### src/rtl/mux_pkg.sv
// Shared types and constants for the three-source mux select arbiter.
// Holds FSM state encoding, mux select codes and source indices.
package mux_pkg;

    typedef enum logic {
        ST_IDLE  = 1'b0,
        ST_GRANT = 1'b1
    } state_e;

    localparam logic [1:0] SEL_A    = 2'b00;
    localparam logic [1:0] SEL_B    = 2'b01;
    localparam logic [1:0] SEL_C    = 2'b10;
    localparam logic [1:0] SEL_NONE = 2'b11;

    localparam int IDX_A = 0;
    localparam int IDX_B = 1;
    localparam int IDX_C = 2;

    localparam logic [2:0] OH_A    = 3'b001;
    localparam logic [2:0] OH_B    = 3'b010;
    localparam logic [2:0] OH_C    = 3'b100;
    localparam logic [2:0] OH_NONE = 3'b000;

    // Mux select code for a one-hot grant; no grant maps to SEL_NONE.
    function automatic logic [1:0] sel_of(input logic [2:0] g);
        logic [1:0] s;
        s = SEL_NONE;
        if (g[IDX_A])
            s = SEL_A;
        else if (g[IDX_B])
            s = SEL_B;
        else if (g[IDX_C])
            s = SEL_C;
        return s;
    endfunction

endpackage

### src/rtl/rr_pick3.sv
// Combinational three-way round-robin picker.
// Ports: req_i requests, last_i one-hot previous holder, win_o one-hot winner.
module rr_pick3
    import mux_pkg::*;
(
    input  logic [2:0] req_i,
    input  logic [2:0] last_i,
    output logic [2:0] win_o
);

    // Search starts at the slot after last_i and wraps C -> A.
    // A last_i of all zeros behaves like last=C.
    always_comb begin
        win_o = OH_NONE;
        unique case (1'b1)
            last_i[IDX_A]: begin
                if (req_i[IDX_B])      win_o = OH_B;
                else if (req_i[IDX_C]) win_o = OH_C;
                else if (req_i[IDX_A]) win_o = OH_A;
            end
            last_i[IDX_B]: begin
                if (req_i[IDX_C])      win_o = OH_C;
                else if (req_i[IDX_A]) win_o = OH_A;
                else if (req_i[IDX_B]) win_o = OH_B;
            end
            default: begin
                if (req_i[IDX_A])      win_o = OH_A;
                else if (req_i[IDX_B]) win_o = OH_B;
                else if (req_i[IDX_C]) win_o = OH_C;
            end
        endcase
    end

endmodule

### src/rtl/mux_sel_arb.sv
// Round-robin arbiter driving the select lines of a three-source mux.
// Ports: clk, rst (sync, active-high), req[2:0], done -> s1, s0, gnt[2:0],
// gnt_valid, timeout. Define MUX_SEL_ARB_TIMEOUT_EN to cap a holder at
// MAX_HOLD grant cycles; otherwise grants are held indefinitely.
module mux_sel_arb
    import mux_pkg::*;
#(
    parameter int unsigned MAX_HOLD = 8
) (
    input  logic       clk,
    input  logic       rst,
    input  logic [2:0] req,
    input  logic       done,
    output logic       s1,
    output logic       s0,
    output logic [2:0] gnt,
    output logic       gnt_valid,
    output logic       timeout
);

    state_e     state_q;
    logic [2:0] gnt_q;
    logic [2:0] last_q;
    logic [1:0] sel_q;
    logic [2:0] pick_d;
    logic       rel_d;

    rr_pick3 u_pick (
        .req_i  (req),
        .last_i (last_q),
        .win_o  (pick_d)
    );

    // Holder lets go on done or on dropping its own request.
    assign rel_d = done | ~|(req & gnt_q);

`ifdef MUX_SEL_ARB_TIMEOUT_EN
    localparam logic [7:0] HOLD_MAX = 8'(MAX_HOLD);
    logic [7:0] cnt_q;
    logic       to_q;

    always_ff @(posedge clk) begin
        if (rst) begin
            state_q <= ST_IDLE;
            gnt_q   <= OH_NONE;
            sel_q   <= SEL_NONE;
            last_q  <= OH_C;
            cnt_q   <= '0;
            to_q    <= 1'b0;
        end else begin
            to_q <= 1'b0;
            unique case (state_q)
                ST_IDLE: begin
                    if (|req) begin
                        state_q <= ST_GRANT;
                        gnt_q   <= pick_d;
                        sel_q   <= sel_of(pick_d);
                        cnt_q   <= 8'd1;
                    end
                end
                ST_GRANT: begin
                    if (rel_d || cnt_q == HOLD_MAX) begin
                        state_q <= ST_IDLE;
                        gnt_q   <= OH_NONE;
                        sel_q   <= SEL_NONE;
                        last_q  <= gnt_q;
                        cnt_q   <= '0;
                        // done wins over a simultaneous expiry.
                        to_q    <= ~rel_d;
                    end else begin
                        cnt_q <= cnt_q + 8'd1;
                    end
                end
                default: state_q <= ST_IDLE;
            endcase
        end
    end

    assign timeout = to_q;
`else
    always_ff @(posedge clk) begin
        if (rst) begin
            state_q <= ST_IDLE;
            gnt_q   <= OH_NONE;
            sel_q   <= SEL_NONE;
            last_q  <= OH_C;
        end else begin
            unique case (state_q)
                ST_IDLE: begin
                    if (|req) begin
                        state_q <= ST_GRANT;
                        gnt_q   <= pick_d;
                        sel_q   <= sel_of(pick_d);
                    end
                end
                ST_GRANT: begin
                    if (rel_d) begin
                        state_q <= ST_IDLE;
                        gnt_q   <= OH_NONE;
                        sel_q   <= SEL_NONE;
                        last_q  <= gnt_q;
                    end
                end
                default: state_q <= ST_IDLE;
            endcase
        end
    end

    assign timeout = 1'b0;
`endif

    assign gnt       = gnt_q;
    assign gnt_valid = (state_q == ST_GRANT);
    assign s1        = sel_q[1];
    assign s0        = sel_q[0];

endmodule
### config.mk
export PLATFORM = asap7
export DESIGN_NAME = mux_sel_arb
export DESIGN_NICKNAME = d
export VERILOG_FILES = /design/src/rtl/mux_pkg.sv /design/src/rtl/rr_pick3.sv /design/src/rtl/mux_sel_arb.sv
export SDC_FILE = /design/constraint.sdc
export NUM_CORES = 1
export LEC_CHECK = 0
export BUFFER_PORTS_ARGS = -buffer_cell BUFx2_ASAP7_75t_R
export CORE_AREA = 1 1 5.1 5.3
export CORNER = TC
export CTS_CLUSTER_SIZE = 24
export DETAILED_ROUTE_END_ITERATION = 16
export DIE_AREA = 0 0 6.1 6.3
export PLACE_DENSITY_LB_ADDON = 0.25
export SYNTH_ARGS = -nofsm -noshare
export SYNTH_HDL_FRONTEND = slang
export SYNTH_SLANG_ARGS = --single-unit
### constraint.sdc
# times in ps, capacitances in fF
create_clock -name clk -period 494 [get_ports clk]
set_clock_uncertainty 5 [all_clocks]
set_input_delay 49.4 -clock clk [delete_from_list [all_inputs] [get_ports clk]]
set_output_delay 49.4 -clock clk [all_outputs]
set_load 2 [all_outputs]
### asap7_excerpts/config.mk
# From asap7/config.mk (excerpt)
# The design's config.mk overrides what is set with ?=.
export DONT_USE_CELLS          = *x1p*_ASAP7* *xp*_ASAP7*
export DONT_USE_CELLS          += SDF* ICG*
export MIN_ROUTING_LAYER       ?= M2
export MIN_CLK_ROUTING_LAYER   ?= M4
export MAX_ROUTING_LAYER       ?= M7
### asap7_excerpts/tech.lef
# From asap7/lef/asap7_tech_1x_201209.lef (excerpt)
LAYER M1
  TYPE ROUTING ;
  DIRECTION VERTICAL ;
  PITCH 0.036 ;
  WIDTH 0.018 ;
END M1
LAYER M2
  TYPE ROUTING ;
  DIRECTION HORIZONTAL ;
  WIDTH 0.018 ;
  PITCH 0.045 0.036 ;
END M2
LAYER M3
  TYPE ROUTING ;
  DIRECTION VERTICAL ;
  PITCH 0.036 ;
  WIDTH 0.018 ;
END M3
LAYER M4
  TYPE ROUTING ;
  DIRECTION HORIZONTAL ;
  PITCH 0.048 ;
  WIDTH 0.024 ;
END M4
LAYER M5
  TYPE ROUTING ;
  DIRECTION VERTICAL ;
  PITCH 0.048 ;
  WIDTH 0.024 ;
END M5
LAYER M6
  TYPE ROUTING ;
  DIRECTION HORIZONTAL ;
  PITCH 0.064 ;
  WIDTH 0.032 ;
END M6
LAYER M7
  TYPE ROUTING ;
  DIRECTION VERTICAL ;
  PITCH 0.064 ;
  WIDTH 0.032 ;
  TYPE ROUTING ;
  DIRECTION VERTICAL ;
END M7
# From asap7/lef/asap7sc7p5t_28_R_1x_220121a.lef (excerpt)
SITE asap7sc7p5t
  CLASS CORE ;
  SIZE 0.054 BY 0.270 ;
END asap7sc7p5t
### asap7_excerpts/setRC.tcl
# From asap7/setRC.tcl (excerpt)
# Resistance in kohm and capacitance in fF, per um of wire. Final timing uses extracted values instead.
set_layer_rc -layer M2 -resistance 4.62311E-02 -capacitance 1.84542E-01
set_layer_rc -layer M3 -resistance 3.63251E-02 -capacitance 1.53955E-01
set_layer_rc -layer M4 -resistance 2.03083E-02 -capacitance 1.89434E-01
set_layer_rc -layer M5 -resistance 1.93005E-02 -capacitance 1.71593E-01
set_layer_rc -layer M6 -resistance 1.18619E-02 -capacitance 1.76146E-01
set_layer_rc -layer M7 -resistance 1.25311E-02 -capacitance 1.47030E-01
set_wire_rc -signal -resistance 3.23151E-02 -capacitance 1.73323E-01
set_wire_rc -clock -resistance 5.13971E-02 -capacitance 1.44549E-01
### asap7_excerpts/cells.lib
/* An excerpt, not the whole library; the values are those that the flow read. It holds, for a
   selection of cell families, the type with the most instances after synthesis of run 1. Some cells
   of the worst setup path after synthesis of run 1 are included. Some of that path's arcs have
   their delay table, with only the index points near the path's slews and loads. Of an arc's
   conditions, only those that set its delay on the path are kept. The other tables are samples, cut
   to their first index points. All files have the units and conditions of the first. Everything
   else is left out. */
/* asap7/lib/NLDM/asap7sc7p5t_AO_RVT_TT_nldm_211120.lib.gz */
library (asap7sc7p5t_AO_RVT_TT_nldm_211120) {
  delay_model : table_lookup;
  capacitive_load_unit (1,ff);
  leakage_power_unit : "1pW";
  time_unit : "1ps";
  voltage_unit : "1V";
  input_threshold_pct_fall : 50;
  input_threshold_pct_rise : 50;
  nom_temperature : 25;
  nom_voltage : 0.7;
  output_threshold_pct_fall : 50;
  output_threshold_pct_rise : 50;
  slew_lower_threshold_pct_fall : 10;
  slew_lower_threshold_pct_rise : 10;
  slew_upper_threshold_pct_fall : 90;
  slew_upper_threshold_pct_rise : 90;
  operating_conditions (PVT_0P7V_25C) {
    process : 1;
    temperature : 25;
    voltage : 0.7;
  }
  power_lut_template (power_template_7x7_x1) {
    variable_1 : input_transition_time;
    variable_2 : total_output_net_capacitance;
  }
  cell (AO21x1_ASAP7_75t_R) {
    area : 0.08748;
    leakage_power () {
      value : 121.333;
    }
    pin (Y) {
      direction : output;
      function : "(A1 * A2) + (B)";
      internal_power () {
        related_pin : "B";
        when : "(!A1 * !A2)";
        rise_power (power_template_7x7_x1) {
          index_1 ("5, 10");
          index_2 ("0.72, 1.44, 2.88");
          values ( \
            "0.101072, 0.105126, 0.108445", \
            "0.096912, 0.100737, 0.104178" \
          );
        }
      }
    }
    pin (A1) {
      direction : input;
      capacitance : 0.556025;
    }
    pin (A2) {
      direction : input;
      capacitance : 0.57002;
    }
    pin (B) {
      direction : input;
      capacitance : 0.570737;
    }
  }
}
/* asap7/lib/NLDM/asap7sc7p5t_INVBUF_RVT_TT_nldm_220122.lib.gz */
library (asap7sc7p5t_INVBUF_RVT_TT_nldm_211120) {
  lu_table_template (delay_template_7x7_x1) {
    variable_1 : input_net_transition;
    variable_2 : total_output_net_capacitance;
  }
  cell (BUFx6f_ASAP7_75t_R) {
    area : 0.1458;
    pin (Y) {
      direction : output;
      function : "A";
      timing () {
        related_pin : "A";
        timing_sense : positive_unate;
        timing_type : combinational;
        cell_fall (delay_template_7x7_x1) {
          index_1 ("5, 10, 20, 40");
          index_2 ("2.88, 5.76");
          values ( \
            "15.8558, 18.1043", \
            "17.6858, 19.9362", \
            "21.2604, 23.4789", \
            "27.2737, 29.6023" \
          );
        }
      }
    }
    pin (A) {
      direction : input;
      capacitance : 1.20287;
    }
  }
  cell (INVx1_ASAP7_75t_R) {
    area : 0.04374;
    leakage_power () {
      value : 51.1588;
    }
    pin (Y) {
      direction : output;
      function : "!A";
    }
    pin (A) {
      direction : input;
      capacitance : 0.619928;
    }
  }
}
/* asap7/lib/NLDM/asap7sc7p5t_OA_RVT_TT_nldm_211120.lib.gz */
library (asap7sc7p5t_OA_RVT_TT_nldm_211120) {
  lu_table_template (delay_template_7x7_x1) {
    variable_1 : input_net_transition;
    variable_2 : total_output_net_capacitance;
  }
  cell (OA211x2_ASAP7_75t_R) {
    area : 0.11664;
    pin (Y) {
      direction : output;
      function : "(A1 * B * C) + (A2 * B * C)";
      timing () {
        related_pin : "B";
        timing_sense : positive_unate;
        timing_type : combinational;
        when : "(A1 * A2 * C)";
        cell_fall (delay_template_7x7_x1) {
          index_1 ("10, 20, 40");
          index_2 ("1.44, 2.88");
          values ( \
            "36.8354, 40.8781", \
            "40.1358, 44.159", \
            "47.7278, 51.6978" \
          );
        }
      }
    }
    pin (A1) {
      direction : input;
      capacitance : 0.488092;
    }
    pin (A2) {
      direction : input;
      capacitance : 0.516908;
    }
    pin (B) {
      direction : input;
      capacitance : 0.393812;
    }
    pin (C) {
      direction : input;
      capacitance : 0.404454;
    }
  }
}
/* asap7/lib/NLDM/asap7sc7p5t_SEQ_RVT_TT_nldm_220123.lib */
library (asap7sc7p5t_SEQ_RVT_TT_nldm_220123) {
  lu_table_template (delay_template_7x7) {
    variable_1 : input_net_transition;
    variable_2 : total_output_net_capacitance;
  }
  power_lut_template (passive_power_template_7x1) {
    variable_1 : input_transition_time;
  }
  cell (DFFHQNx1_ASAP7_75t_R) {
    area : 0.2916;
    leakage_power () {
      value : 229.737;
    }
    pin (QN) {
      direction : output;
      function : "IQN";
      timing () {
        related_pin : "CLK";
        timing_sense : non_unate;
        timing_type : rising_edge;
        cell_fall (delay_template_7x7) {
          index_1 ("5, 10");
          index_2 ("5.76, 11.52");
          values ( \
            "71.3712, 92.0028", \
            "73.1098, 93.7363" \
          );
        }
      }
    }
    pin (CLK) {
      direction : input;
      capacitance : 0.474736;
      internal_power () {
        when : "(!D * !QN)";
        fall_power (passive_power_template_7x1) {
          index_1 ("5, 10, 20");
          values ( \
            "0.573837, 0.570405, 0.564506" \
          );
        }
      }
    }
    pin (D) {
      direction : input;
      capacitance : 0.558822;
    }
    ff (IQN,IQNN) {
      clocked_on : "CLK";
      next_state : "!D";
    }
  }
}
/* asap7/lib/NLDM/asap7sc7p5t_SIMPLE_RVT_TT_nldm_211120.lib.gz */
library (asap7sc7p5t_SIMPLE_RVT_TT_nldm_211120) {
  lu_table_template (delay_template_7x7_x1) {
    variable_1 : input_net_transition;
    variable_2 : total_output_net_capacitance;
  }
  cell (OR2x2_ASAP7_75t_R) {
    area : 0.08748;
    pin (Y) {
      direction : output;
      function : "(A) + (B)";
      timing () {
        related_pin : "A";
        timing_sense : positive_unate;
        timing_type : combinational;
        cell_fall (delay_template_7x7_x1) {
          index_1 ("40, 80");
          index_2 ("1.44, 2.88, 5.76");
          values ( \
            "31.9169, 35.3714, 41.1203", \
            "38.7276, 42.3863, 48.3044" \
          );
        }
      }
    }
    pin (A) {
      direction : input;
      capacitance : 0.506717;
    }
    pin (B) {
      direction : input;
      capacitance : 0.520764;
    }
  }
  cell (OR3x1_ASAP7_75t_R) {
    area : 0.08748;
    pin (Y) {
      direction : output;
      function : "(A) + (B) + (C)";
      timing () {
        related_pin : "B";
        timing_sense : positive_unate;
        timing_type : combinational;
        cell_fall (delay_template_7x7_x1) {
          index_1 ("10, 20");
          index_2 ("0.72, 1.44");
          values ( \
            "28.5706, 32.1562", \
            "30.9661, 34.5532" \
          );
        }
      }
      timing () {
        related_pin : "C";
        timing_sense : positive_unate;
        timing_type : combinational;
        cell_fall (delay_template_7x7_x1) {
          index_1 ("10, 20");
          index_2 ("0.72, 1.44");
          values ( \
            "29.074, 32.6708", \
            "31.1625, 34.7543" \
          );
        }
      }
    }
    pin (A) {
      direction : input;
      capacitance : 0.591509;
    }
    pin (B) {
      direction : input;
      capacitance : 0.553062;
    }
    pin (C) {
      direction : input;
      capacitance : 0.553348;
    }
  }
}
; ---- Use of the excerpt's cells after synthesis of run 1
[synth_cells_by_type]
columns = cell_type, n, total_area_um2
row1 = INVx1, 10, 0.437
row2 = DFFHQNx1, 8, 2.333
row3 = AO21x1, 7, 0.612
row4 = OA211x2, 4, 0.467
row5 = OR3x1, 3, 0.262
row6 = BUFx6f, 1, 0.146
row7 = OR2x2, 1, 0.087
row8 = types not in the excerpt (10), 23, 2.172
row9 = total, 57, 6.517

; ---- Cell delays on the worst setup path before layout of run 1
; Ideal clock, no wire load.
[synth_launch]
kind = register to register
launch_clock_arrival_ps = 0.0
[synth_arcs]
columns = cell_type, pins, edges, in_slew_ps, load_cap_fF, arc_delay_ps
row1 = DFFHQNx1, CLK to QN, rise to fall, 0.0, 6.28, 71.5
row2 = OR2x2, A to Y, fall to fall, 56.3, 1.04, 33.7
row3 = OR3x1, C to Y, fall to fall, 11.0, 0.39, 27.6
row4 = OA211x2, B to Y, fall to fall, 10.0, 1.20, 36.2
row5 = BUFx6f, A to Y, fall to fall, 14.8, 4.71, 20.8
row6 = OA211x2, B to Y, fall to fall, 10.1, 0.55, 34.4
row7 = OR3x1, B to Y, fall to fall, 12.5, 0.56, 28.4
[synth_path_end]
arrival_time_ps = 252.6
required_time_ps = 482.7
setup_slack_ps = 230.1

==> results of run 1 <==
-- registers in the layout, indices dropped and copies added, names as in the netlist --
name,cells
sel_q,2
gnt_valid,1
gnt,3
last_q,2
-- routing by layer --
layer	vias to the layer above	share of wire [%]	GRT usage [%]
M1	212	-	-
M5	0	9.5	4.03
M2	256	36	8.13
M6	0	0	0
M7	-	0	0
M3	28	47	6.67
M4	15	6.0	2.29
-- final cells by class --
type,count,area (µm²)
Clock buffer,3,0.219
Fill cell,100,8.21
Inverter,11,0.525
Multi-Input combinational cell,35,3.40
Sequential cell,8,2.33
Tap cell,30,0.875
Tie cell,1,0.0437
Timing Repair Buffer,11,0.802
-- path summary, 6_finish.rpt --
kind / slack (ps) / depth (start not counted) / end
worst min-delay path: 28 / 2 / gnt[1]
worst min register to register: 65 / 2 / gnt[1]
worst max register to register: 229 / 5 / sel_q[0]
worst max-delay path: 229 / 5 / sel_q[0]
-- cells by family (layout without fill, tap and decap cells) --
kind of cell | after synthesis | after routing | share of synthesized area (%)
and+or+nand+nor | 18 | 18 | 24.4
AOI/OAI and AO/OA | 17 | 17 | 27.7
buffers and inverters | 13 | 25 | 11.4
DFF | 8 | 8 | 35.8
other | 1 | 1 | 0.671
-- placed cells by master, fill, tap and decap left out, drive strengths merged --
cell     n
AND3     2
AO21     7
AO222    1
AOI22    1
BUF     14
DFFHQN   8
INV     11
NAND2    6
NOR2     5
OA21     4
OA211    4
OR2      1
OR3      3
OR4      1
TIELO    1
-- power breakdown --
part / internal (W) / switching (W) / total (W)
Sequential: 0.0000217 / 0.00000208 / 0.0000237
Combinational: 0.00000683 / 0.00000632 / 0.0000132
Clock: 0.00000620 / 0.00000632 / 0.0000125
Total: 0.0000347 / 0.0000147 / 0.0000494
-- cell usage after synthesis --
cell type,count
INVx1_ASAP7_75t_R,10
DFFHQNx1_ASAP7_75t_R,8
AO21x1_ASAP7_75t_R,7
NAND2x1_ASAP7_75t_R,6
NOR2x1_ASAP7_75t_R,5
OA211x2_ASAP7_75t_R,4
OA21x2_ASAP7_75t_R,4
OR3x1_ASAP7_75t_R,3
AND3x1_ASAP7_75t_R,2
AO222x2_ASAP7_75t_R,1
AOI22x1_ASAP7_75t_R,1
BUFx2_ASAP7_75t_R,1
BUFx6f_ASAP7_75t_R,1
INVx4_ASAP7_75t_R,1
OR2x2_ASAP7_75t_R,1
OR4x1_ASAP7_75t_R,1
TIELOx1_ASAP7_75t_R,1
-- per-stage QoR --
stage | instance area, µm² | setup WS [ps] | power (W)
floorplan | 6.52 | 230 | 0.0000342
global placement | 7.98 | 233 | 0.0000375
detailed placement | 7.98 | 231 | 0.0000374
CTS | 8.19 | 229 | 0.0000496
global route | 8.19 | 225 | 0.0000513
finish | 8.19 | 229 | 0.0000494
==> load_flow_metrics.sql, run 1 <==
INSERT INTO impl_metrics (metric_group, metric, value, unit) VALUES
('global_routing', 'first_global_vias', '476', ''),
('yosys', 'netlist_area', '6.52', 'µm²'),
('place', 'place.port_buffers', '11', ''),
('yosys', 'synth-warning-count', '1', ''),
('yosys', 'post_synth.cell_area_avg', '0.114', 'µm²'),
('cts', 'tritoncts.num_buffers', '3', ''),
('critical_path', 'regToRegStartpoint', 'gnt_valid', ''),
('pwr', 'irDropWorstVdd', '1.18', 'mV'),
('floorplan', 'start_util', '39.7', '%'),
('critical_path', 'critPathLaunch', 'gnt_valid', ''),
('place', 'place.detailed.hpwl', '92.1', 'µm'),
('routing', 'drt_iter0_markers', '7', ''),
('cts', 'numClockSinks', '8', ''),
('routing', 'firstDrtPassIters', '2', ''),
('worst_hold_path', 'worst_hold_path_class', 'input pin to register', ''),
('routing', 'wl_per_cell', '1.17', 'µm'),
('cts', 'insertion_delay', '38', 'ps'),
('critical_path', 'max_stage_delay', '77', 'ps'),
('critical_path', 'worstPathRequired', '522', 'ps'),
('cts', 'number_of_setup_buffers_added_after_cts', '0', ''),
('yosys', 'synth.yosys.seq_area_share', '35.8', '%'),
('critical_path', 'worstPathBufferInverterCount', '0', ''),
('critical_path', 'critPathSlowestCell', 'DFFHQNx1_ASAP7_75t_R', ''),
('layout', 'share_of_layout_cells_above_drive_strength_1', '36.2', '%'),
('layout', 'post_route_insts_no_fill', '99', ''),
('global_routing', 'grt.overflow.total', '0', ''),
('floorplan', 'num_io_pins', '13', ''),
('pwr', 'cellPowerDensity', '6030', 'mW/mm²'),
('yosys', 'yosys_register_bits', '8', ''),
('sta', 'worst-slew-pin-transition', '70.1', 'ps'),
('cts', 'cts.root.buffer_cell', 'BUFx2_ASAP7_75t_R', ''),
('sta', 'max_clock_freq', '3.78', 'GHz'),
('layout', 'num_antenna_cells', '0', ''),
('sta', 'final_critical_period', '265', 'ps'),
('layout', 'area.growth.synth_to_final', '25.7', '%'),
('global_routing', 'grt.total_usage', '4.20', '%'),
('yosys', 'synth_cell_type_count', '17', ''),
('sta', 'finalHoldViolCount', '0', ''),
('cts', 'clock_tree.buffer_depth', '2', ''),
('sta', 'layout_worst_path_cycle_share', '53.5', '%'),
('place', 'dp.cells', '96', ''),
('cts', 'post_cts_resize_count', '0', ''),
('floorplan', 'die-area', '38.4', 'µm²'),
('cts', 'post_cts_hold_buffer_count', '0', ''),
('layout', 'fin_util', '50.0', '%'),
('sta', 'fin_setup_tns', '0', 'ps'),
('routing', 'detail_route.vias_per_cell', '5.16', ''),
('sta', 'max_slew_margin', '78.1', '%'),
('sta', 'hold-worst-slack', '28.1', 'ps'),
('pwr', 'leakagePower', '6.22', 'nW'),
('cts', 'clock_tree_from_tritoncts', 'done', ''),
('sta', 'finalMaxSlewViolations', '0', ''),
('critical_path', 'crit_path_end_kind', 'register', ''),
('status', 'result_of_the_run', 'complete, no violations', ''),
('critical_path', 'timing.setup.critical_path_class', 'register to register', ''),
('place', 'global_placer_s_final_weighted_congestion', '0.481', ''),
('job', 'timing.max_cap.violations', '0', ''),
('yosys', 'post-synth-top-area-cell', 'DFFHQNx1_ASAP7_75t_R', ''),
('yosys', 'netlist.area_leader.share', '35.8', '%'),
('routing', 'finalWirelength', '116', 'µm'),
('critical_path', 'crit_path_start_kind', 'register', ''),
('routing', 'wl_m4', '7', 'µm'),
('yosys', 'synth.net_count', '63', ''),
('routing', 'drcViolationCount', '0', ''),
('worst_hold_path', 'worst_hold_startpoint', 'rst', ''),
('routing', 'ant_nets', '0', ''),
('yosys', 'synthTopCellsByArea', 'DFFHQNx1_ASAP7_75t_R 36%, AO21x1_ASAP7_75t_R 9.4%, NAND2x1_ASAP7_75t_R 8.1%', ''),
('yosys', 'number_of_instances_in_the_synthesized_netlist', '57', ''),
('routing', 'vias', '511', ''),
('routing', 'drt-m2-wl', '42', 'µm'),
('cts', 'ctsHtreeMaxLevel', '1', '');
Note: power is estimated with default switching activity, not from simulation.
==> run 2, diff against run 1 <==
--- a/config.mk
+++ b/config.mk
@@ -5,12 +5,12 @@
 export SDC_FILE = /design/constraint.sdc
 export NUM_CORES = 1
 export LEC_CHECK = 0
+export ABC_AREA = 1
 export BUFFER_PORTS_ARGS = -buffer_cell BUFx2_ASAP7_75t_R
-export CORE_AREA = 1 1 5.1 5.3
+export CORE_UTILIZATION = 47
 export CORNER = TC
 export CTS_CLUSTER_SIZE = 24
 export DETAILED_ROUTE_END_ITERATION = 16
-export DIE_AREA = 0 0 6.1 6.3
 export PLACE_DENSITY_LB_ADDON = 0.25
 export SYNTH_ARGS = -nofsm -noshare
 export SYNTH_HDL_FRONTEND = slang
==> constraint.sdc (replaced) <==
# times in ps, capacitances in fF
create_clock -name clk -period 212 [get_ports clk]
set_clock_uncertainty 5 [all_clocks]
set_input_delay 21.2 -clock clk [delete_from_list [all_inputs] [get_ports clk]]
set_output_delay 21.2 -clock clk [all_outputs]
set_load 2 [all_outputs]
==> load_flow_metrics.sql, run 2 <==
INSERT INTO impl_metrics (metric_group, metric, value, unit) VALUES
('status', 'result_of_the_run', 'complete, no violations', ''),
('sta', 'final_critical_period', '201', 'ps'),
('critical_path', 'crit_path_end_kind', 'register', ''),
('pwr', 'clkPwrFrac', '25.2', '%'),
('pwr', 'combPwrFrac', '31.8', '%'),
('routing', 'ant_nets', '0', ''),
('critical_path', 'worst-r2r-cell-count', '7', ''),
('cts', 'tritoncts.num_buffers', '3', ''),
('yosys', 'netlist.area_leader.share', '28.7', '%'),
('critical_path', 'max_stage_delay', '57', 'ps'),
('sta', 'hold-worst-slack', '5.33', 'ps'),
('yosys', 'netlist_area', '8.12', 'µm²'),
('global_routing', 'grt.total_usage', '5.44', '%'),
('yosys', 'synth_cell_type_count', '18', ''),
('layout', 'num-nets-final', '95', ''),
('cts', 'ctsHtreeMaxLevel', '1', ''),
('yosys', 'synth.yosys.seq_area_share', '28.7', '%'),
('floorplan', 'num_io_pins', '13', ''),
('floorplan', 'rows', '15', ''),
('layout', 'design_area', '10.1', 'µm²'),
('sta', 'setup_repair_after_global_routing_missed_its_margin', 'false', ''),
('critical_path', 'critPathSlowestCell', 'DFFHQNx1_ASAP7_75t_R', ''),
('cts', 'cts.root.buffer_cell', 'BUFx2_ASAP7_75t_R', ''),
('sta', 'max_slew_margin', '82.8', '%'),
('pwr', 'internal_power', '0.0000780', 'W'),
('yosys', 'synth.cells.most_frequent', '18 x NAND2x1_ASAP7_75t_R, 14 x AOI21x1_ASAP7_75t_R, 9 x INVx1_ASAP7_75t_R, 8 x DFFHQNx1_ASAP7_75t_R, 5 x INVx2_ASAP7_75t_R', ''),
('cts', 'number_of_setup_buffers_added_after_cts', '0', ''),
('yosys', 'synth-warning-count', '1', ''),
('yosys', 'number_of_instances_in_the_synthesized_netlist', '73', ''),
('routing', 'detail_route.vias_per_cell', '5.11', ''),
('layout', 'total_of_fill_cells_in_the_finished_design', '101', ''),
('yosys', 'synthTopCellsByArea', 'DFFHQNx1_ASAP7_75t_R 29%, AOI21x1_ASAP7_75t_R 20%, NAND2x1_ASAP7_75t_R 19%', ''),
('job', 'timing.max_cap.violations', '0', ''),
('floorplan', 'dieHeight', '6.16', 'µm'),
('floorplan', 'die_width', '6.16', 'µm'),
('critical_path', 'path_cells', 'INVx3 > NAND2x1 > NAND2x1 > OAI21x1 > AOI21x1 > NAND2x1 > AOI21x1', ''),
('floorplan', 'die-area', '37.9', 'µm²'),
('cts', 'clock_tree_from_tritoncts', 'done', ''),
('critical_path', 'reg2reg_slack', '11', 'ps'),
('worst_hold_path', 'capture_endpoint_of_the_worst_hold_path', 'gnt[0]', ''),
('layout', 'share_of_layout_cells_above_drive_strength_1', '33.3', '%'),
('pwr', 'leakagePower', '7.75', 'nW'),
('global_routing', 'm2_track_demand_over_resource_in_global_routing', '9.61', '%'),
('routing', 'vias', '598', ''),
('yosys', 'synth.net_count', '79', ''),
('worst_hold_path', 'worst_hold_startpoint', 'rst', ''),
('yosys', 'synth.most_common_cell', 'NAND2x1_ASAP7_75t_R', ''),
('sta', 'finalHoldViolCount', '0', ''),
('yosys', 'synth_top_flop_cell', 'DFFHQNx1_ASAP7_75t_R', ''),
('critical_path', 'crit_arrival', '220', 'ps'),
('layout', 'num_antenna_cells', '0', ''),
('routing', 'finalWirelength', '135', 'µm'),
('cts', 'insertion_delay', '39', 'ps'),
('floorplan', 'core_area', '16.6', 'µm²'),
('pwr', 'irDropWorstVdd', '2.90', 'mV'),
('sta', 'worst-slew-pin-transition', '55.2', 'ps'),
('global_routing', 'grt.overflow.total', '0', ''),
('pwr', 'cellPowerDensity', '11900', 'mW/mm²'),
('critical_path', 'critPathLaunch', 'gnt[2]', ''),
('global_routing', 'm3_usage', '11.1', '%'),
('place', 'place.port_buffers', '11', ''),
('critical_path', 'timing.critical_path.mode_cell', 'NAND2x1_ASAP7_75t_R', ''),
('place', 'place.detailed.hpwl', '113', 'µm'),
('global_routing', 'grt-busiest-layer', 'M3', ''),
('cts', 'clock_tree.buffer_depth', '2', ''),
('critical_path', 'worstPathRequired', '232', 'ps'),
('yosys', 'post-synth-top-area-cell', 'DFFHQNx1_ASAP7_75t_R', ''),
('critical_path', 'regToRegStartpoint', 'gnt[2]', ''),
('sta', 'layout_worst_path_cycle_share', '94.6', '%'),
('sta', 'fin_setup_tns', '0', 'ps'),
('layout', 'post_route_insts_no_fill', '117', ''),
('layout', 'final_cell_mix', '17 x NAND2x1_ASAP7_75t_R, 14 x AOI21x1_ASAP7_75t_R, 14 x BUFx2_ASAP7_75t_R', ''),
('layout', 'max_ffs_per_register', '3', ''),
('yosys', 'synth-async-reset-ratio', '0', '%'),
('critical_path', 'worstPathBufferInverterCount', '1', ''),
('worst_hold_path', 'worst_hold_path_class', 'input pin to register', ''),
('pwr', 'sw_frac_of_total', '35.1', '%'),
('worst_hold_path', 'worst_hold_path.num_cells', '2', ''),
('critical_path', 'r2r-end', 'gnt[0]', ''),
('critical_path', 'timing.setup.critical_path_class', 'register to register', ''),
('place', 'dp.cells', '114', ''),
('place', 'post_placement_cell_area', '9.83', 'µm²'),
('sta', 'finalMaxSlewViolations', '0', ''),
('routing', 'wl_per_cell', '1.15', 'µm'),
('pwr', 'p_total', '0.000120', 'W'),
('cts', 'numClockSinks', '8', ''),
('sta', 'final-setup-viol-count', '0', ''),
('critical_path', 'crit_path_max_fanout', '5', ''),
('sta', 'max_clock_freq', '4.99', 'GHz'),
('yosys', 'post_synth.cell_area_avg', '0.111', 'µm²'),
('routing', 'drt_iter0_markers', '2', ''),
('yosys', 'yosys_register_bits', '8', ''),
('routing', 'drcViolationCount', '0', ''),
('global_routing', 'grt_start_max_net_pins', '9', ''),
('layout', 'area.growth.synth_to_final', '24.4', '%'),
('routing', 'firstDrtPassIters', '2', ''),
('layout', 'layout_commonest_cell', 'NAND2x1_ASAP7_75t_R', ''),
('pwr', 'share_seq_of_total_power', '42.9', '%'),
('pwr', 'power_switching', '0.0000421', 'W'),
('critical_path', 'crit_path_start_kind', 'register', ''),
('global_routing', 'globalRoutem4Util', '3.31', '%'),
('global_routing', 'grt_pass1_wl', '245', 'µm'),
('global_routing', 'first_global_vias', '633', ''),
('critical_path', 'cp_top_family', 'compound AO/OA/AOI/OAI gates', ''),
('floorplan', 'start_util', '48.9', '%'),
('place', 'global_placer_s_final_weighted_congestion', '0.481', ''),
('cts', 'clk_pin_slew', '16', 'ps');
run 2: cells by family (layout without fill, tap and decap cells):
kind of cell	after synthesis	after routing	share of synthesized area, %
other	1	1	0.539
and+or+nand+nor	27	27	32.3
AOI/OAI and AO/OA	18	18	25.3
DFF	8	8	28.7
buffers and inverters	19	33	13.1
run 2: stage by stage:
step / utilization (%) / setup WS, ps
final: 60.8 / 11.4
after global routing: 60.8 / 0.285
after CTS: 60.4 / 8.59
after detailed placement: 59.1 / 6.89
after global placement: 59.1 / 8.90
after floorplan: - / 10.9
run 2: per-layer routing:
| layer | routed length (µm) | vias up | share of wire [%] |
|---|---|---|---|
| M3 | 66 | 34 | 49 |
| M2 | 45 | 306 | 33 |
| M4 | 13 | 10 | 9.6 |
| M1 | - | 248 | - |
| M6 | 0 | 0 | 0 |
| M5 | 10 | 0 | 7.4 |
| M7 | 0 | - | 0 |
run 2: cell type report:
type	instances	area (µm²)	share of cell area [%]
Tie cell	1	0.0437	0.433
Timing Repair Buffer	13	0.977	9.67
Tap cell	30	0.875	8.66
Multi-Input combinational cell	45	4.74	46.9
Inverter	17	0.919	9.09
Clock buffer	3	0.219	2.16
Sequential cell	8	2.33	23.1
run 2: what timing repair did:
item / CTS / global route
hold buffers: 0 / 0
resized for setup: 0 / 1
setup endpoints to repair: 0 / 2
run 2: worst max path at each step:
stage                           end  slack, ps  depth (start not counted)
after floorplan              gnt[0]         11                          5
after global placement    last_q[1]          9                          8
after detailed placement  last_q[1]          7                          8
after CTS                 last_q[1]          9                          8
after global routing         gnt[0]        0.3                          7
final                        gnt[0]         11                          7
run 2: power groups by stage:
stage                     clock [W]  combinational, W  sequential (W)
after floorplan                   0         0.0000283       0.0000533
after CTS                 0.0000302         0.0000379       0.0000516
after global routing      0.0000318         0.0000404       0.0000516
after detailed placement          0         0.0000377       0.0000530
after global placement            0         0.0000376       0.0000529
final                     0.0000303         0.0000382       0.0000515
==> run 3, diff against run 2 <==
--- a/config.mk
+++ b/config.mk
@@ -7,8 +7,10 @@
 export LEC_CHECK = 0
 export ABC_AREA = 1
 export BUFFER_PORTS_ARGS = -buffer_cell BUFx2_ASAP7_75t_R
-export CORE_UTILIZATION = 47
+export CORE_UTILIZATION = 50
 export CORNER = TC
+export CTS_BUF_LIST = BUFx4_ASAP7_75t_R BUFx8_ASAP7_75t_R
+export CTS_CLUSTER_DIAMETER = 8
 export CTS_CLUSTER_SIZE = 24
 export DETAILED_ROUTE_END_ITERATION = 16
 export PLACE_DENSITY_LB_ADDON = 0.25
==> load_flow_metrics.sql, run 3 (synthesized netlist as in run 2, its figures left out) <==
INSERT INTO impl_metrics (metric_group, metric, value, unit) VALUES
('routing', 'drt_iter0_markers', '2', ''),
('critical_path', 'timing.critical_path.mode_cell', 'NAND2x1_ASAP7_75t_R', ''),
('job', 'timing.max_cap.violations', '0', ''),
('layout', 'area.growth.synth_to_final', '25.0', '%'),
('cts', 'clk_pin_slew', '14', 'ps'),
('global_routing', 'grt.total_usage', '5.65', '%'),
('pwr', 'cellPowerDensity', '12900', 'mW/mm²'),
('cts', 'number_of_setup_buffers_added_after_cts', '0', ''),
('cts', 'cts.root.buffer_cell', 'BUFx4_ASAP7_75t_R', ''),
('place', 'global_placer_s_final_weighted_congestion', '0.488', ''),
('layout', 'max_ffs_per_register', '3', ''),
('pwr', 'irDropWorstVdd', '3.20', 'mV'),
('critical_path', 'worstPathRequired', '240', 'ps'),
('place', 'post_place_worst_slack', '9.63', 'ps'),
('worst_hold_path', 'worst_hold_path_class', 'input pin to register', ''),
('sta', 'max_slew_margin', '81.6', '%'),
('routing', 'finalWirelength', '133', 'µm'),
('critical_path', 'max_stage_delay', '59', 'ps'),
('routing', 'ant_nets', '0', ''),
('global_routing', 'grt_pass1_wl', '248', 'µm'),
('layout', 'num_antenna_cells', '0', ''),
('routing', 'firstDrtPassIters', '2', ''),
('layout', 'layout_commonest_cell', 'NAND2x1_ASAP7_75t_R', ''),
('floorplan', 'rows', '14', ''),
('cts', 'numClockSinks', '8', ''),
('sta', 'max_clock_freq', '5.07', 'GHz'),
('floorplan', 'start_util', '53.8', '%'),
('critical_path', 'crit_path_max_fanout', '5', ''),
('routing', 'drcViolationCount', '0', ''),
('pwr', 'p_total', '0.000130', 'W'),
('cts', 'tritoncts.num_buffers', '3', ''),
('routing', 'detail_route.vias_per_cell', '4.96', ''),
('critical_path', 'crit_arrival', '225', 'ps'),
('sta', 'final_critical_period', '197', 'ps'),
('sta', 'final-setup-viol-count', '0', ''),
('critical_path', 'critPathSlowestCell', 'DFFHQNx1_ASAP7_75t_R', ''),
('sta', 'finalMaxSlewViolations', '0', ''),
('place', 'place.detailed.hpwl', '111', 'µm'),
('floorplan', 'num_io_pins', '13', ''),
('layout', 'share_of_layout_cells_above_drive_strength_1', '33.0', '%'),
('cts', 'ctsHtreeMaxLevel', '1', ''),
('global_routing', 'first_global_vias', '628', ''),
('cts', 'insertion_delay', '46', 'ps'),
('layout', 'total_of_fill_cells_in_the_finished_design', '101', ''),
('cts', 'post_cts_resize_count', '0', ''),
('floorplan', 'die_width', '6.03', 'µm'),
('sta', 'fin_setup_tns', '0', 'ps'),
('global_routing', 'grt_start_max_net_pins', '9', ''),
('global_routing', 'grt.overflow.total', '0', ''),
('sta', 'worst-slew-pin-transition', '58.8', 'ps'),
('routing', 'vias', '575', ''),
('critical_path', 'crit_path_end_kind', 'register', ''),
('sta', 'layout_worst_path_cycle_share', '93.1', '%'),
('layout', 'final_cell_mix', '18 x NAND2x1_ASAP7_75t_R, 14 x AOI21x1_ASAP7_75t_R, 12 x BUFx2_ASAP7_75t_R', ''),
('floorplan', 'core_area', '15.1', 'µm²'),
('cts', 'clock_tree.buffer_depth', '2', ''),
('layout', 'num-nets-final', '96', ''),
('place', 'place.port_buffers', '11', ''),
('sta', 'finalHoldViolCount', '0', ''),
('routing', 'wl_per_cell', '1.15', 'µm'),
('cts', 'clock_tree_from_tritoncts', 'done', ''),
('floorplan', 'die-area', '36.4', 'µm²'),
('sta', 'setup_repair_after_global_routing_missed_its_margin', 'false', ''),
('critical_path', 'crit_path_start_kind', 'register', ''),
('status', 'result_of_the_run', 'complete, no violations', ''),
('floorplan', 'dieHeight', '6.03', 'µm'),
('critical_path', 'timing.setup.critical_path_class', 'register to register', ''),
('sta', 'setup_ws', '14.6', 'ps'),
('pwr', 'leakagePower', '7.91', 'nW'),
('critical_path', 'path_cells', 'INVx4 > NAND2x1 > NAND2x1 > OAI21x1 > AOI21x1 > NAND2x1 > AOI21x1', '');
## run 3: changes by cell type in the layout (fill, tap and decap cells not counted)
cell	previous run	this run
BUFx2_ASAP7_75t_R	14	12
BUFx4_ASAP7_75t_R	0	3
NAND2x1_ASAP7_75t_R	17	18
NAND2x2_ASAP7_75t_R	1	0
## run 3: report_power, final
part | leakage [nW] | total [W] | internal [W] | switching, W
Combinational | 5.77 | 0.0000379 | 0.0000142 | 0.0000237
Sequential | 1.78 | 0.0000517 | 0.0000495 | 0.00000218
Clock | 0.358 | 0.0000410 | 0.0000253 | 0.0000156
## run 3: layout make-up
class                           count  area (µm²)  area share, %
Clock buffer                        3       0.306           3.02
Multi-Input combinational cell     45        4.68           46.1
Tie cell                            1      0.0437          0.431
Sequential cell                     8        2.33           23.0
Tap cell                           28       0.816           8.05
Timing Repair Buffer               14        1.05           10.3
Inverter                           17       0.919           9.05
## run 3: critical path: cells and delay by family (launching register included)
family / cells / cell delay [ps]
AO/OA/AOI/OAI: 3 / 64
flip-flops: 1 / 59
AND/OR/NAND/NOR: 3 / 43
buffers and inverters: 1 / 12
## run 3: metal layers
layer | global-route usage, % | share of wire (%) | wire [µm] | vias up
M1 | - | - | - | 250
M2 | 10.7 | 35 | 46 | 286
M3 | 10.9 | 48 | 64 | 28
M4 | 3.46 | 12 | 16 | 11
M5 | 2.70 | 4.5 | 6 | 0
M6 | 0 | 0 | 0 | 0
M7 | 0 | 0 | 0 | -
## run 3: final timing paths
path	from	to	slack, ps	depth (start not counted)
min	rst	gnt[2]	13	3
max reg2reg	gnt[0]	gnt[1]	15	7
max	gnt[0]	gnt[1]	15	7
min reg2reg	sel_q[0]	sel_q[0]	61	3
## run 3: timing repair
item                                    CTS  global route
hold buffers                              1             0
endpoints found under the setup margin    0             0
endpoints found under the hold margin     5             0
## run 3: through the flow
| step | cell area (µm²) | utilization [%] | std cells | hold WS (ps) |
|---|---|---|---|---|
| 2_1_floorplan | 8.12 | - | 73 | 39.7 |
| 3_3_place_gp | 9.77 | 64.7 | 112 | 47.1 |
| 3_5_place_dp | 9.77 | 64.7 | 112 | 47.5 |
| 4_1_cts | 10.1 | 67.2 | 116 | 12.5 |
| 5_1_grt | 10.1 | 67.2 | 116 | 14.5 |
| 6_report | 10.1 | 67.2 | 116 | 12.5 |
